$ cat config.mk
export PLATFORM = asap7
export DESIGN_NAME = add_seq_n_bit
export DESIGN_NICKNAME = d
export VERILOG_FILES = /design/src/rtl/add_seq_n_bit_pkg.sv /design/src/rtl/add_seq_n_bit_rca.sv /design/src/rtl/add_seq_n_bit.sv
export SDC_FILE = /design/constraint.sdc
export NUM_CORES = 1
export LEC_CHECK = 0
export ABC_AREA = 1
export BUFFER_PORTS_ARGS = -buffer_cell BUFx2_ASAP7_75t_R
export CAP_MARGIN = 10
export CORE_UTILIZATION = 55
export CORNER = BC
export CTS_CLUSTER_SIZE = 8
export DETAILED_ROUTE_END_ITERATION = 8
export HOLD_SLACK_MARGIN = 8.0
export PLACE_DENSITY = 0.84
export SETUP_SLACK_MARGIN = 5.0
export SLEW_MARGIN = 20
export SYNTH_ARGS = -nofsm -noshare
export SYNTH_HDL_FRONTEND = slang
export SYNTH_HIERARCHICAL = 1
export SYNTH_MINIMUM_KEEP_SIZE = 0
export SYNTH_SLANG_ARGS = --single-unit
$ cat constraint.sdc
# times in ps, capacitances in fF
create_clock -name clk -period 380 [get_ports clk]
set_input_delay 57 -clock clk [delete_from_list [all_inputs] [get_ports clk]]
set_output_delay 57 -clock clk [all_outputs]
set_load 10 [all_outputs]
$ cat src/rtl/add_seq_n_bit_pkg.sv
// rtl/add_seq_n_bit_pkg.sv - shared FSM encodings and chunk-count helpers for the sequential adder
package add_seq_n_bit_pkg;

    typedef enum logic [1:0] {
        ST_IDLE = 2'd0,
        ST_RUN  = 2'd1,
        ST_DONE = 2'd2
    } state_t;

    function automatic int nchunk(input int width, input int chunk);
        return width / chunk;
    endfunction

    // A single-chunk configuration still needs a one-bit index register.
    function automatic int idx_width(input int n);
        return (n <= 1) ? 1 : $clog2(n);
    endfunction

endpackage

$ cat src/rtl/add_seq_n_bit_rca.sv
// rtl/add_seq_n_bit_rca.sv - combinational N-bit adder slice with carry into the MSB
module add_rca_n_bit #(
    parameter int N = 8
) (
    input  logic [N-1:0] X,
    input  logic [N-1:0] Y,
    input  logic         ci,
    output logic [N-1:0] sum,
    output logic         co,
    output logic         c_msb
);

    logic [N:0] full;

    assign full  = {1'b0, X} + {1'b0, Y} + {{N{1'b0}}, ci};
    assign sum   = full[N-1:0];
    assign co    = full[N];
    // The MSB sum bit is X^Y^carry_in, so the incoming carry can be recovered from it.
    assign c_msb = full[N-1] ^ X[N-1] ^ Y[N-1];

endmodule

$ cat src/rtl/add_seq_n_bit.sv
// rtl/add_seq_n_bit.sv - multi-cycle adder/subtractor processing CHUNK bits per clock
module add_seq_n_bit
    import add_seq_n_bit_pkg::*;
#(
    parameter int WIDTH = 32,
    parameter int CHUNK = 8
) (
    input  logic             clk,
    input  logic             rst,
    input  logic             in_valid,
    output logic             in_ready,
    input  logic [WIDTH-1:0] X,
    input  logic [WIDTH-1:0] Y,
    input  logic             ci,
    input  logic             sub,
    output logic             out_valid,
    input  logic             out_ready,
    output logic [WIDTH-1:0] sum,
    output logic             co,
    output logic             overflow
);

    localparam int NCHUNK = nchunk(WIDTH, CHUNK);
    localparam int IDXW   = idx_width(NCHUNK);
    localparam logic [IDXW-1:0] LAST_IDX = IDXW'(NCHUNK - 1);

    state_t            state;
    state_t            next_state;
    logic [WIDTH-1:0]  x_r;
    logic [WIDTH-1:0]  y_r;
    logic              carry;
    logic [IDXW-1:0]   idx;
    int                off;
    logic [CHUNK-1:0]  rca_sum;
    logic              rca_co;
    logic              rca_cmsb;

    assign off = int'(idx) * CHUNK;

    add_rca_n_bit #(.N(CHUNK)) u_rca (
        .X     (x_r[off +: CHUNK]),
        .Y     (y_r[off +: CHUNK]),
        .ci    (carry),
        .sum   (rca_sum),
        .co    (rca_co),
        .c_msb (rca_cmsb)
    );

    always_ff @(posedge clk) begin
        if (rst) state <= ST_IDLE;
        else     state <= next_state;
    end

    always_comb begin
        next_state = state;
        in_ready   = 1'b0;
        out_valid  = 1'b0;
        case (state)
            ST_IDLE: begin
                in_ready = 1'b1;
                if (in_valid) next_state = ST_RUN;
            end
            ST_RUN: begin
                if (idx == LAST_IDX) next_state = ST_DONE;
            end
            ST_DONE: begin
                out_valid = 1'b1;
                if (out_ready) next_state = ST_IDLE;
            end
            default: next_state = ST_IDLE;
        endcase
    end

    // Subtraction is X + ~Y + 1, so the inversion and the +1 are folded in at accept time.
    always_ff @(posedge clk) begin
        if (rst) begin
            x_r      <= '0;
            y_r      <= '0;
            carry    <= 1'b0;
            idx      <= '0;
            sum      <= '0;
            co       <= 1'b0;
            overflow <= 1'b0;
        end else begin
            case (state)
                ST_IDLE: begin
                    if (in_valid) begin
                        x_r   <= X;
                        y_r   <= sub ? ~Y : Y;
                        carry <= sub ? 1'b1 : ci;
                        idx   <= '0;
                    end
                end
                ST_RUN: begin
                    sum[off +: CHUNK] <= rca_sum;
                    carry             <= rca_co;
                    idx               <= idx + IDXW'(1);
                    if (idx == LAST_IDX) begin
                        co       <= rca_co;
                        overflow <= rca_cmsb ^ rca_co;
                    end
                end
                default: ;
            endcase
        end
    end

endmodule

==> results of run 1 <==
final cells by class:
class	count	area, um2	area share
timing repair buffer	112	8.442	0.08479
tap	92	2.683	0.02694
inverter	123	5.468	0.05491
multi-input combinational	462	50.46	0.5068
clock inverter	2	0.2624	0.002636
clock buffer	14	2.216	0.02226
sequential	103	30.03	0.3017
critical path: stages (launching register included):
cell	delay, ps
DFFHQNx1	65
NOR2x2	36
AOI22x1	20
NAND2x1	13
FAx1	25
INVx1	15
FAx1	18
INVx1	14
NAND2x1	15
NOR2x1	11
OAI21x1	16
OAI21x1	15
XOR2x2	28
OAI21x1	7
NOR2x1	11
per-layer routing:
metal / wire length [um] / vias to the layer above
M1: - / 2369
M2: 582 / 2895
M3: 767 / 221
M4: 107 / 74
M5: 68 / 0
M6: 0 / 0
M7: 0 / -
kinds of logic (layout without fill, tap and decap cells):
| logic type | Yosys count | after routing | synth area share |
|---|---|---|---|
| xor+xnor | 44 | 44 | 0.07941 |
| buf+inv | 161 | 251 | 0.09995 |
| compound gates | 155 | 155 | 0.2112 |
| fa+ha+maj | 2 | 2 | 0.004565 |
| flops | 103 | 103 | 0.3359 |
| simple gates | 261 | 261 | 0.2690 |
cells in the final DEF (no fill, tap or decap), drive strengths merged:
master  instances
NAND2         170
BUF           126
INV           125
DFFHQN        103
AOI21          76
NOR2           52
XOR2           42
OAI21          41
AND2           37
AOI22          32
OA21            3
AO21            3
XNOR2           2
FA              2
AND3            1
OR2             1
path summary, 6_finish.rpt:
| check | slack (ps) | to | cells past startpoint |
|---|---|---|---|
| worst max register to register | 59 | overflow | 14 |
| worst min-delay path | 20 | x_r[14] | 3 |
| worst min register to register | 49 | co | 2 |
| worst max-delay path | 59 | overflow | 14 |
per-stage QoR:
stage | total power [uW] | area, um2 | utilization | setup WS (ps) | hold WS (ps)
finish | 1045 | 99.57 | 0.6317 | 58.51 | 20.05
detailed placement | 754.7 | 97.09 | 0.6160 | 60.89 | 48.22
global placement | 751.2 | 97.09 | 0.6160 | 66.23 | 48.01
floorplan | 711.9 | 89.42 | - | 58.20 | 46.82
CTS | 1047 | 99.57 | 0.6317 | 59.77 | 18.75
global route | 1070 | 99.57 | 0.6317 | 44.78 | 17.26
flip-flops by register name, indices dropped and copies added (netlist names):
register and flops:
sum 32, x_r 32, y_r 32, idx 2, state 2, carry 1
co 1, overflow 1
power breakdown:
| group | internal, uW | switching, uW | leakage (uW) |
|---|---|---|---|
| registers | 439 | 10.4 | 0.0168 |
| clock network | 160 | 146 | 0.00219 |
| logic | 109 | 180 | 0.0456 |
==> run metrics, run 1 <==
Async SR Flop Fraction 0; WP data arrival 363 ps; Post-synth top cells NAND2x1 (164), INVx1 (119), DFFHQNx1 (103); Inserted Diodes 0; grt M2 use 0.1958; CTS-repair resized insts 0; Yosys top cell area share 0.3359; Netlist cell types 26; first-pass GRT wire length 2539 um; share of the yosys chip area belonging to registers 0.3359; Worst-path clk slew 23 ps; Die ar. 217.6 um2; Leakage 0.06455 uW; # setup viols final 0; ranking of synthesized cells by area DFFHQNx1 (34%), NAND2x1 (16%), AOI21x1 (9.9%); Syn. warnings 33; CTS tree built; Via Count 5559; relative slew slack 0.3935; share of layout cells above drive strength 1 0.2819; pin count of the biggest net entering global routing 68; GPL Wtd Cong 0.5803; Rows 46; Hold Buf Count CTS 0; number of DRC markers in iteration 0 122; fin. max-slew vios 0; WS Path Type flip-flop to flip-flop; max-cap violations 0; Worst Hold Class input pin to flip-flop; Worst EP required 421 ps; area delta synth->final 11.35%; Sink Count 103; Tot GR Track Use 0.09103; Overflow after GRT 0; placeable core area 157.6 um2; CTS H-tree depth 3; Detail Route Antenna Nets 0; Mapped Cells 726; drt wl/cell 1.680 um; Worst-Margin Slew 194.1 ps; M4 Use GR 0.03020; largest area contributor in the netlist DFFHQNx1; final hold viol count 0; Yosys reg bits 103; Ports 106; fin crit share 0.8460; crit path time final 321.5 ps; Worst setup SP type flip-flop; dpl hpwl 1220 um; Routed WL 1525 um; Initial Util 0.5673; unrepaired setup endpoints after global routing no; most numerous cell in the Yosys netlist NAND2x1; crit end category flip-flop; Die Ht 14.75 um; DRC 0; Max IR drop VDD 3.245 mV; Setup Fix Bufs, Post-CTS 0; GR Util M3 0.1856; port bufs 105; Top FF cell, synth DFFHQNx1; setup_tns 0 ps; max frequency 3.111 GHz; CTS Root Cell BUFx4; Non-Filler Instances 908; Final #Nets 883; Inst Count DP 892; vias in the first global route 5626; Num CTS Buffers 9; outcome finished clean; die width 14.75 um; TritonRoute pass-1 iters 3; Critical R2R Launch idx[0]; gr busiest metal M2; fillers 805; critical path fanouts, max 10; Longest Clk Path Bufs 2; mapped cell area 89.42 um2; Layout Skew 4.362 ps; power per cell area 10490 mW/mm2; vias per cell 6.122; Mean Syn Cell Area 0.1232 um2; HP Start X[14]; Skew-Pair Late Insertion Delay 51 ps; Crit. Startpoint idx[0]; syn nets 798
(Power assumes the default switching activity.)
==> run 2, diff against run 1 <==
--- a/config.mk
+++ b/config.mk
@@ -5,7 +5,7 @@
 export SDC_FILE = /design/constraint.sdc
 export NUM_CORES = 1
 export LEC_CHECK = 0
-export ABC_AREA = 1
+export ABC_AREA = 0
 export BUFFER_PORTS_ARGS = -buffer_cell BUFx2_ASAP7_75t_R
 export CAP_MARGIN = 10
 export CORE_UTILIZATION = 55
@@ -13,7 +13,7 @@
 export CTS_CLUSTER_SIZE = 8
 export DETAILED_ROUTE_END_ITERATION = 8
 export HOLD_SLACK_MARGIN = 8.0
-export PLACE_DENSITY = 0.84
+export PLACE_DENSITY = 0.85
 export SETUP_SLACK_MARGIN = 5.0
 export SLEW_MARGIN = 20
 export SYNTH_ARGS = -nofsm -noshare
==> constraint.sdc (replaced) <==
# times in ps, capacitances in fF
create_clock -name clk -period 300 [get_ports clk]
set_input_delay 45 -clock clk [delete_from_list [all_inputs] [get_ports clk]]
set_output_delay 45 -clock clk [all_outputs]
set_load 10 [all_outputs]
==> run metrics, run 2 <==
placeable core area 142.4 um2 (-9.6%); CTS H-tree depth 3 (unchanged); M4 WL 146 um (+36%); Max stage delay on crit path 48 ps (-17 ps); Sink Count 103 (unchanged); Top FF cell, synth DFFHQNx1; Initial Util 0.5586 (-0.008787); power per cell area 14440 mW/mm2 (+38%); area delta synth->final 13.58%; GPL Wtd Cong 0.5653 (-2.6%); CTS Root Cell BUFx4; DRC 0 (unchanged); Routed WL 1463 um (-4.1%); drt wl/cell 1.820 um (+8.3%); Max IR drop VDD 3.656 mV (+13%); slowest CP cell DFFHQNx2; Die Ht 14.03 um (-4.9%); commonest non-fill, non-tap cell in the layout BUFx2; dpl hpwl 1110 um (-9.0%); outcome finished, violations left; max frequency 3.152 GHz (+1.3%); fin crit share 1.058 (+0.2115); critical path cell sequence BUFx3, NAND2x1, OA211x2, AO21x1, FAx1, INVx2, FAx1, INVx1, MAJx2, MAJx2, AO21x1, AO32x1, OR2x2, AO21x1, OA211x2; WP data arrival 366 ps (+4 ps); Critical Path Most Common Cell AO21x1; Detail Route Antenna Nets 0 (unchanged); Mapped Cells 616 (-15%); max-cap violations 0 (unchanged); Final WS setup -17.25 ps (-75.77 ps); Final #Nets 783 (-11%); Overflow after GRT 0 (unchanged); Mean Syn Cell Area 0.1291 um2 (+4.8%); reg2reg setup slack -17 ps (-76 ps); M2 WL 544 um (-6.5%); vias in the first global route 5181 (-7.9%); TritonRoute pass-1 iters 6 (+3); Yosys top cell area share 0.3776 (+0.04168); Longest Clk Path Bufs 2 (unchanged); Via Count 5418 (-2.5%); syn nets 688 (-14%); fin. max-slew vios 0 (unchanged); Layout Skew 4.117 ps (-0.2448 ps); Ports 106 (unchanged); share of layout cells above drive strength 1 0.4818 (+0.2000); WS Path Type flip-flop to flip-flop; unrepaired setup endpoints after global routing yes; Num CTS Buffers 9 (unchanged); failing checks negative setup slack; pre-CTS setup slack -27.41 ps (-88.30 ps); crit end category flip-flop; pin count of the biggest net entering global routing 49 (-28%); Worst Hold Class input pin to flip-flop; Syn. warnings 33 (unchanged); CTS tree built; final hold viol count 0 (unchanged); setup_tns -56.92 ps (-56.92 ps); Netlist cell types 33 (+27%); Inserted Diodes 0 (unchanged); relative slew slack 0.5851 (+0.1915); Async SR Flop Fraction 0 (unchanged); die width 14.03 um (-4.9%); vias per cell 6.739 (+10%); mapped cell area 79.55 um2 (-11%); port bufs 105 (unchanged); most numerous cell in the Yosys netlist DFFHQNx1; first-pass GRT wire length 2359 um (-7.1%); Die ar. 196.7 um2 (-9.6%); critical path fanouts, max 4 (-6); share of the yosys chip area belonging to registers 0.3776 (+0.04168); Skew-Pair Late Insertion Delay 50 ps (about the same); Worst EP required 349 ps (-72 ps); Worst-path clk slew 23 ps (about the same); Worst setup SP type flip-flop; ranking of synthesized cells by area DFFHQNx1 (38%), OA211x2 (15%), AO21x1 (8.4%); Yosys reg bits 103 (unchanged); number of DRC markers in iteration 0 162 (+33%); # setup viols final 7 (+7); M3 routed WL 702 um (-8.5%); Leakage 0.06058 uW (-6.1%); Rows 44 (-4.3%); Tot GR Track Use 0.09295 (+0.001919); Post-synth top cells DFFHQNx1 (103), OA211x2 (101), AO21x1 (76); Worst-Margin Slew 132.8 ps (-61.29 ps); most frequent cells in the layout BUFx2 (106), DFFHQNx1 (102), OA211x2 (101); top flop regs sum x32, x_r x32, y_r x32; crit path time final 317.3 ps (-4.233 ps); largest area contributor in the netlist DFFHQNx1
run 2: what timing repair did:
action	in CTS	in global routing
gates resized for setup	9	1
pin swaps	3	1
setup buffers	3	1
setup endpoints to repair	16	17
hold buffers	0	0
run 2: where the power goes:
part / leakage (uW) / switching [uW] / internal, uW
Combinational: 0.0416 / 161 / 173
Clock: 0.00220 / 176 / 213
Sequential: 0.0168 / 22.9 / 560
Total: 0.0606 / 360 / 945
run 2: through the flow:
| stage | total power, uW | instance area (um2) | instances | hold slack (ps) | utilization |
|---|---|---|---|---|---|
| 2_1_floorplan | 882.2 | 79.74 | 616 | 49.08 | - |
| 3_3_place_gp | 928.2 | 87.32 | 784 | 50.84 | 0.6131 |
| 3_5_place_dp | 932.0 | 87.32 | 784 | 50.95 | 0.6131 |
| 4_1_cts | 1306 | 90.25 | 803 | 10.00 | 0.6337 |
| 5_1_grt | 1337 | 90.35 | 804 | 8.839 | 0.6344 |
| 6_report | 1305 | 90.35 | 804 | 12.00 | 0.6344 |
run 2: area by class of cell:
type / instances / area, um2
fill: 706 / 52.07
multi-input combinational: 384 / 41.00
sequential: 103 / 30.05
timing repair buffer: 136 / 10.77
inverter: 77 / 3.485
tap: 88 / 2.566
clock buffer: 14 / 2.333
clock inverter: 2 / 0.1458
run 2: path summary, 6_finish.rpt:
kind | startpoint | endpoint | cells after the start
max | idx[0] | carry | 15
min reg2reg | sum[16] | sum[16] | 2
max reg2reg | idx[0] | carry | 15
min | X[14] | x_r[14] | 2
run 2: worst max-delay path: cells and delay by family (launching register included):
family / cells / cell delay, ps
compound gates: 6 / 125
fa+ha+maj: 4 / 81
buf+inv: 3 / 37
flops: 1 / 48
simple gates: 2 / 24
run 2: per-layer routing:
metal / GRT usage / up-vias / part of all wire
M7: 0 / - / 0
M6: 0 / 0 / 0
M5: 0.03990 / 0 / 0.047
M4: 0.02826 / 64 / 0.10
M3: 0.1812 / 311 / 0.48
M2: 0.2046 / 2810 / 0.37
M1: - / 2233 / -
run 2: kinds of logic after synthesis:
kind of cell | synth area share
adders and majority gates | 0.01668
xor gates and xnor gates | 0.09128
AOI/OAI and AO/OA | 0.2498
buffers and inverters | 0.1081
DFF | 0.3776
and+or+nand+nor | 0.1565
==> run 3, diff against run 2 <==
--- a/config.mk
+++ b/config.mk
@@ -8,14 +8,13 @@
 export ABC_AREA = 0
 export BUFFER_PORTS_ARGS = -buffer_cell BUFx2_ASAP7_75t_R
 export CAP_MARGIN = 10
-export CORE_UTILIZATION = 55
+export CORE_UTILIZATION = 46
 export CORNER = BC
 export CTS_CLUSTER_SIZE = 8
 export DETAILED_ROUTE_END_ITERATION = 8
 export HOLD_SLACK_MARGIN = 8.0
-export PLACE_DENSITY = 0.85
+export PLACE_DENSITY = 0.74
 export SETUP_SLACK_MARGIN = 5.0
-export SLEW_MARGIN = 20
 export SYNTH_ARGS = -nofsm -noshare
 export SYNTH_HDL_FRONTEND = slang
 export SYNTH_HIERARCHICAL = 1
==> run metrics, run 3 (same netlist as run 2, synthesis figures left out) <==
outcome finished, violations left; failing checks negative setup slack; first-pass GRT wire length 2452 um (+3.9%); crit end category flip-flop; setup_tns -97.10 ps (-40.18 ps); Final Util 0.5293 (-0.1051); highest routed layer M5; unrepaired setup endpoints after global routing yes; Worst setup SP type flip-flop; CTS tree built; critical path fanouts, max 6 (+2); Leakage 0.05987 uW (-1.2%); Seq. cell area 30.05 um2 (unchanged); WS Path Type flip-flop to flip-flop; area delta synth->final 13.16%; WP data arrival 373 ps (+7 ps); Max IR drop VDD 3.471 mV (-5.1%); placeable core area 170.1 um2 (+19%); Num CTS Buffers 9 (unchanged); port bufs 105 (unchanged); pin count of the biggest net entering global routing 49 (unchanged); Sink Count 103 (unchanged); Overflow after GRT 0 (unchanged); Rows 48 (+9.1%); max frequency 3.089 GHz (-2.0%); CTS Root Cell BUFx4; drt wl/cell 1.902 um (+4.6%); share of layout cells above drive strength 1 0.4762 (-0.005653); Die ar. 229.5 um2 (+17%); Total Power 1286 uW (-1.4%); Worst Hold Class input pin to flip-flop; Longest Clk Path Bufs 2 (unchanged); Die Ht 15.15 um (+8.0%); max-cap violations 0 (unchanged); Ports 106 (unchanged); Routed WL 1541 um (+5.3%); fin crit share 1.079 (+0.02165); hold slack 12.40 ps (+0.4055 ps); DRC 0 (unchanged); Worst EP required 349 ps (about the same); footprint of the multi-input gates 40.96 um2 (-0.11%); top flop regs sum x32, x_r x32, y_r x32; Final WS setup -23.75 ps (-6.494 ps); commonest non-fill, non-tap cell in the layout BUFx2; Worst-Margin Slew 131.0 ps (-1.798 ps); dpl hpwl 1160 um (+4.5%); TritonRoute pass-1 iters 4 (-2); M4 WL 134 um (-8.2%); Worst-path clk slew 23 ps (about the same); GPL Wtd Cong 0.5762 (+1.9%); die width 15.15 um (+8.0%); most frequent cells in the layout BUFx2 (107), DFFHQNx1 (102), OA211x2 (101); fillers 835 (+18%); Initial Util 0.4678 (-0.09080); crit path time final 323.7 ps (+6.494 ps); vias per cell 6.777 (+0.56%); power per cell area 14290 mW/mm2 (-1.1%); CTS H-tree depth 3 (unchanged); Inserted Diodes 0 (unchanged); # setup viols final 8 (+1); Detail Route Antenna Nets 0 (unchanged); Tot GR Track Use 0.08215 (-0.01080); Via Count 5489 (+1.3%); Final #Nets 781 (-0.26%); number of DRC markers in iteration 0 178 (+9.9%); M2 WL 628 um (+15%); final hold viol count 0 (unchanged); fin. max-slew vios 0 (unchanged); Skew-Pair Late Insertion Delay 50 ps (about the same); relative slew slack 0.5907 (+0.005619); M3 routed WL 706 um (+0.57%); Layout Skew 3.837 ps (-0.2803 ps); vias in the first global route 5114 (-1.3%)
==> run 3: timing repair <==
item,4_1_cts,5_1_grt
hold endpoints to repair,0,1
hold buffers,0,1
setup buffers,3,1
gates resized for setup,5,4
gates cloned,0,0
setup endpoints to repair,19,19
pin swaps,2,2
==> run 3: stage by stage <==
stage	worst slack, ps	cell area, um2	std cells
2_1_floorplan	-35.70	79.74	616
3_3_place_gp	-26.44	87.00	789
3_5_place_dp	-32.62	87.00	789
4_1_cts	-22.29	89.78	808
5_1_grt	-35.20	90.02	810
6_report	-23.75	90.02	810
==> run 3: per-layer routing <==
layer,global-route usage,vias up
M1,-,2226
M2,0.1930,2904
M7,0,-
M5,0.03411,0
M3,0.1510,302
M6,0,0
M4,0.02553,57
==> run 3: power by group <==
part | switching [uW] | total, uW | internal [uW]
registers | 23.1 | 583 | 560
clock network | 179 | 371 | 192
logic | 162 | 332 | 170
total | 364 | 1290 | 922
==> run 3: path summary, 6_finish.rpt <==
check        depth (start not counted)  startpoint  slack (ps)  endpoint
max                                 15      idx[0]         -24     carry
min                                  2       X[18]          12   x_r[18]
max reg2reg                         15      idx[0]         -24     carry
min reg2reg                          2     sum[20]          52   sum[20]
==> run 3: final cells by class <==
| type | instances | area share |
|---|---|---|
| clock buffers | 13 | 0.02332 |
| multi-input cells | 384 | 0.4550 |
| repair buffers | 134 | 0.1156 |
| well taps | 96 | 0.03110 |
| inverters | 77 | 0.03871 |
| clock inverters | 3 | 0.002430 |
| flip-flops and latches | 103 | 0.3338 |
==> run 3: worst max-delay path: stages (launching register included) <==
cell      delay (ps)
DFFHQNx2          49
BUFx6f            17
NAND2x1            6
OA211x2           25
AO21x1            21
FAx1              22
INVx2             11
FAx1              20
INVx1              9
MAJx2             20
MAJx2             20
AO21x1            17
AO32x1            27
OR2x2             18
AO21x1            14
OA211x2           24
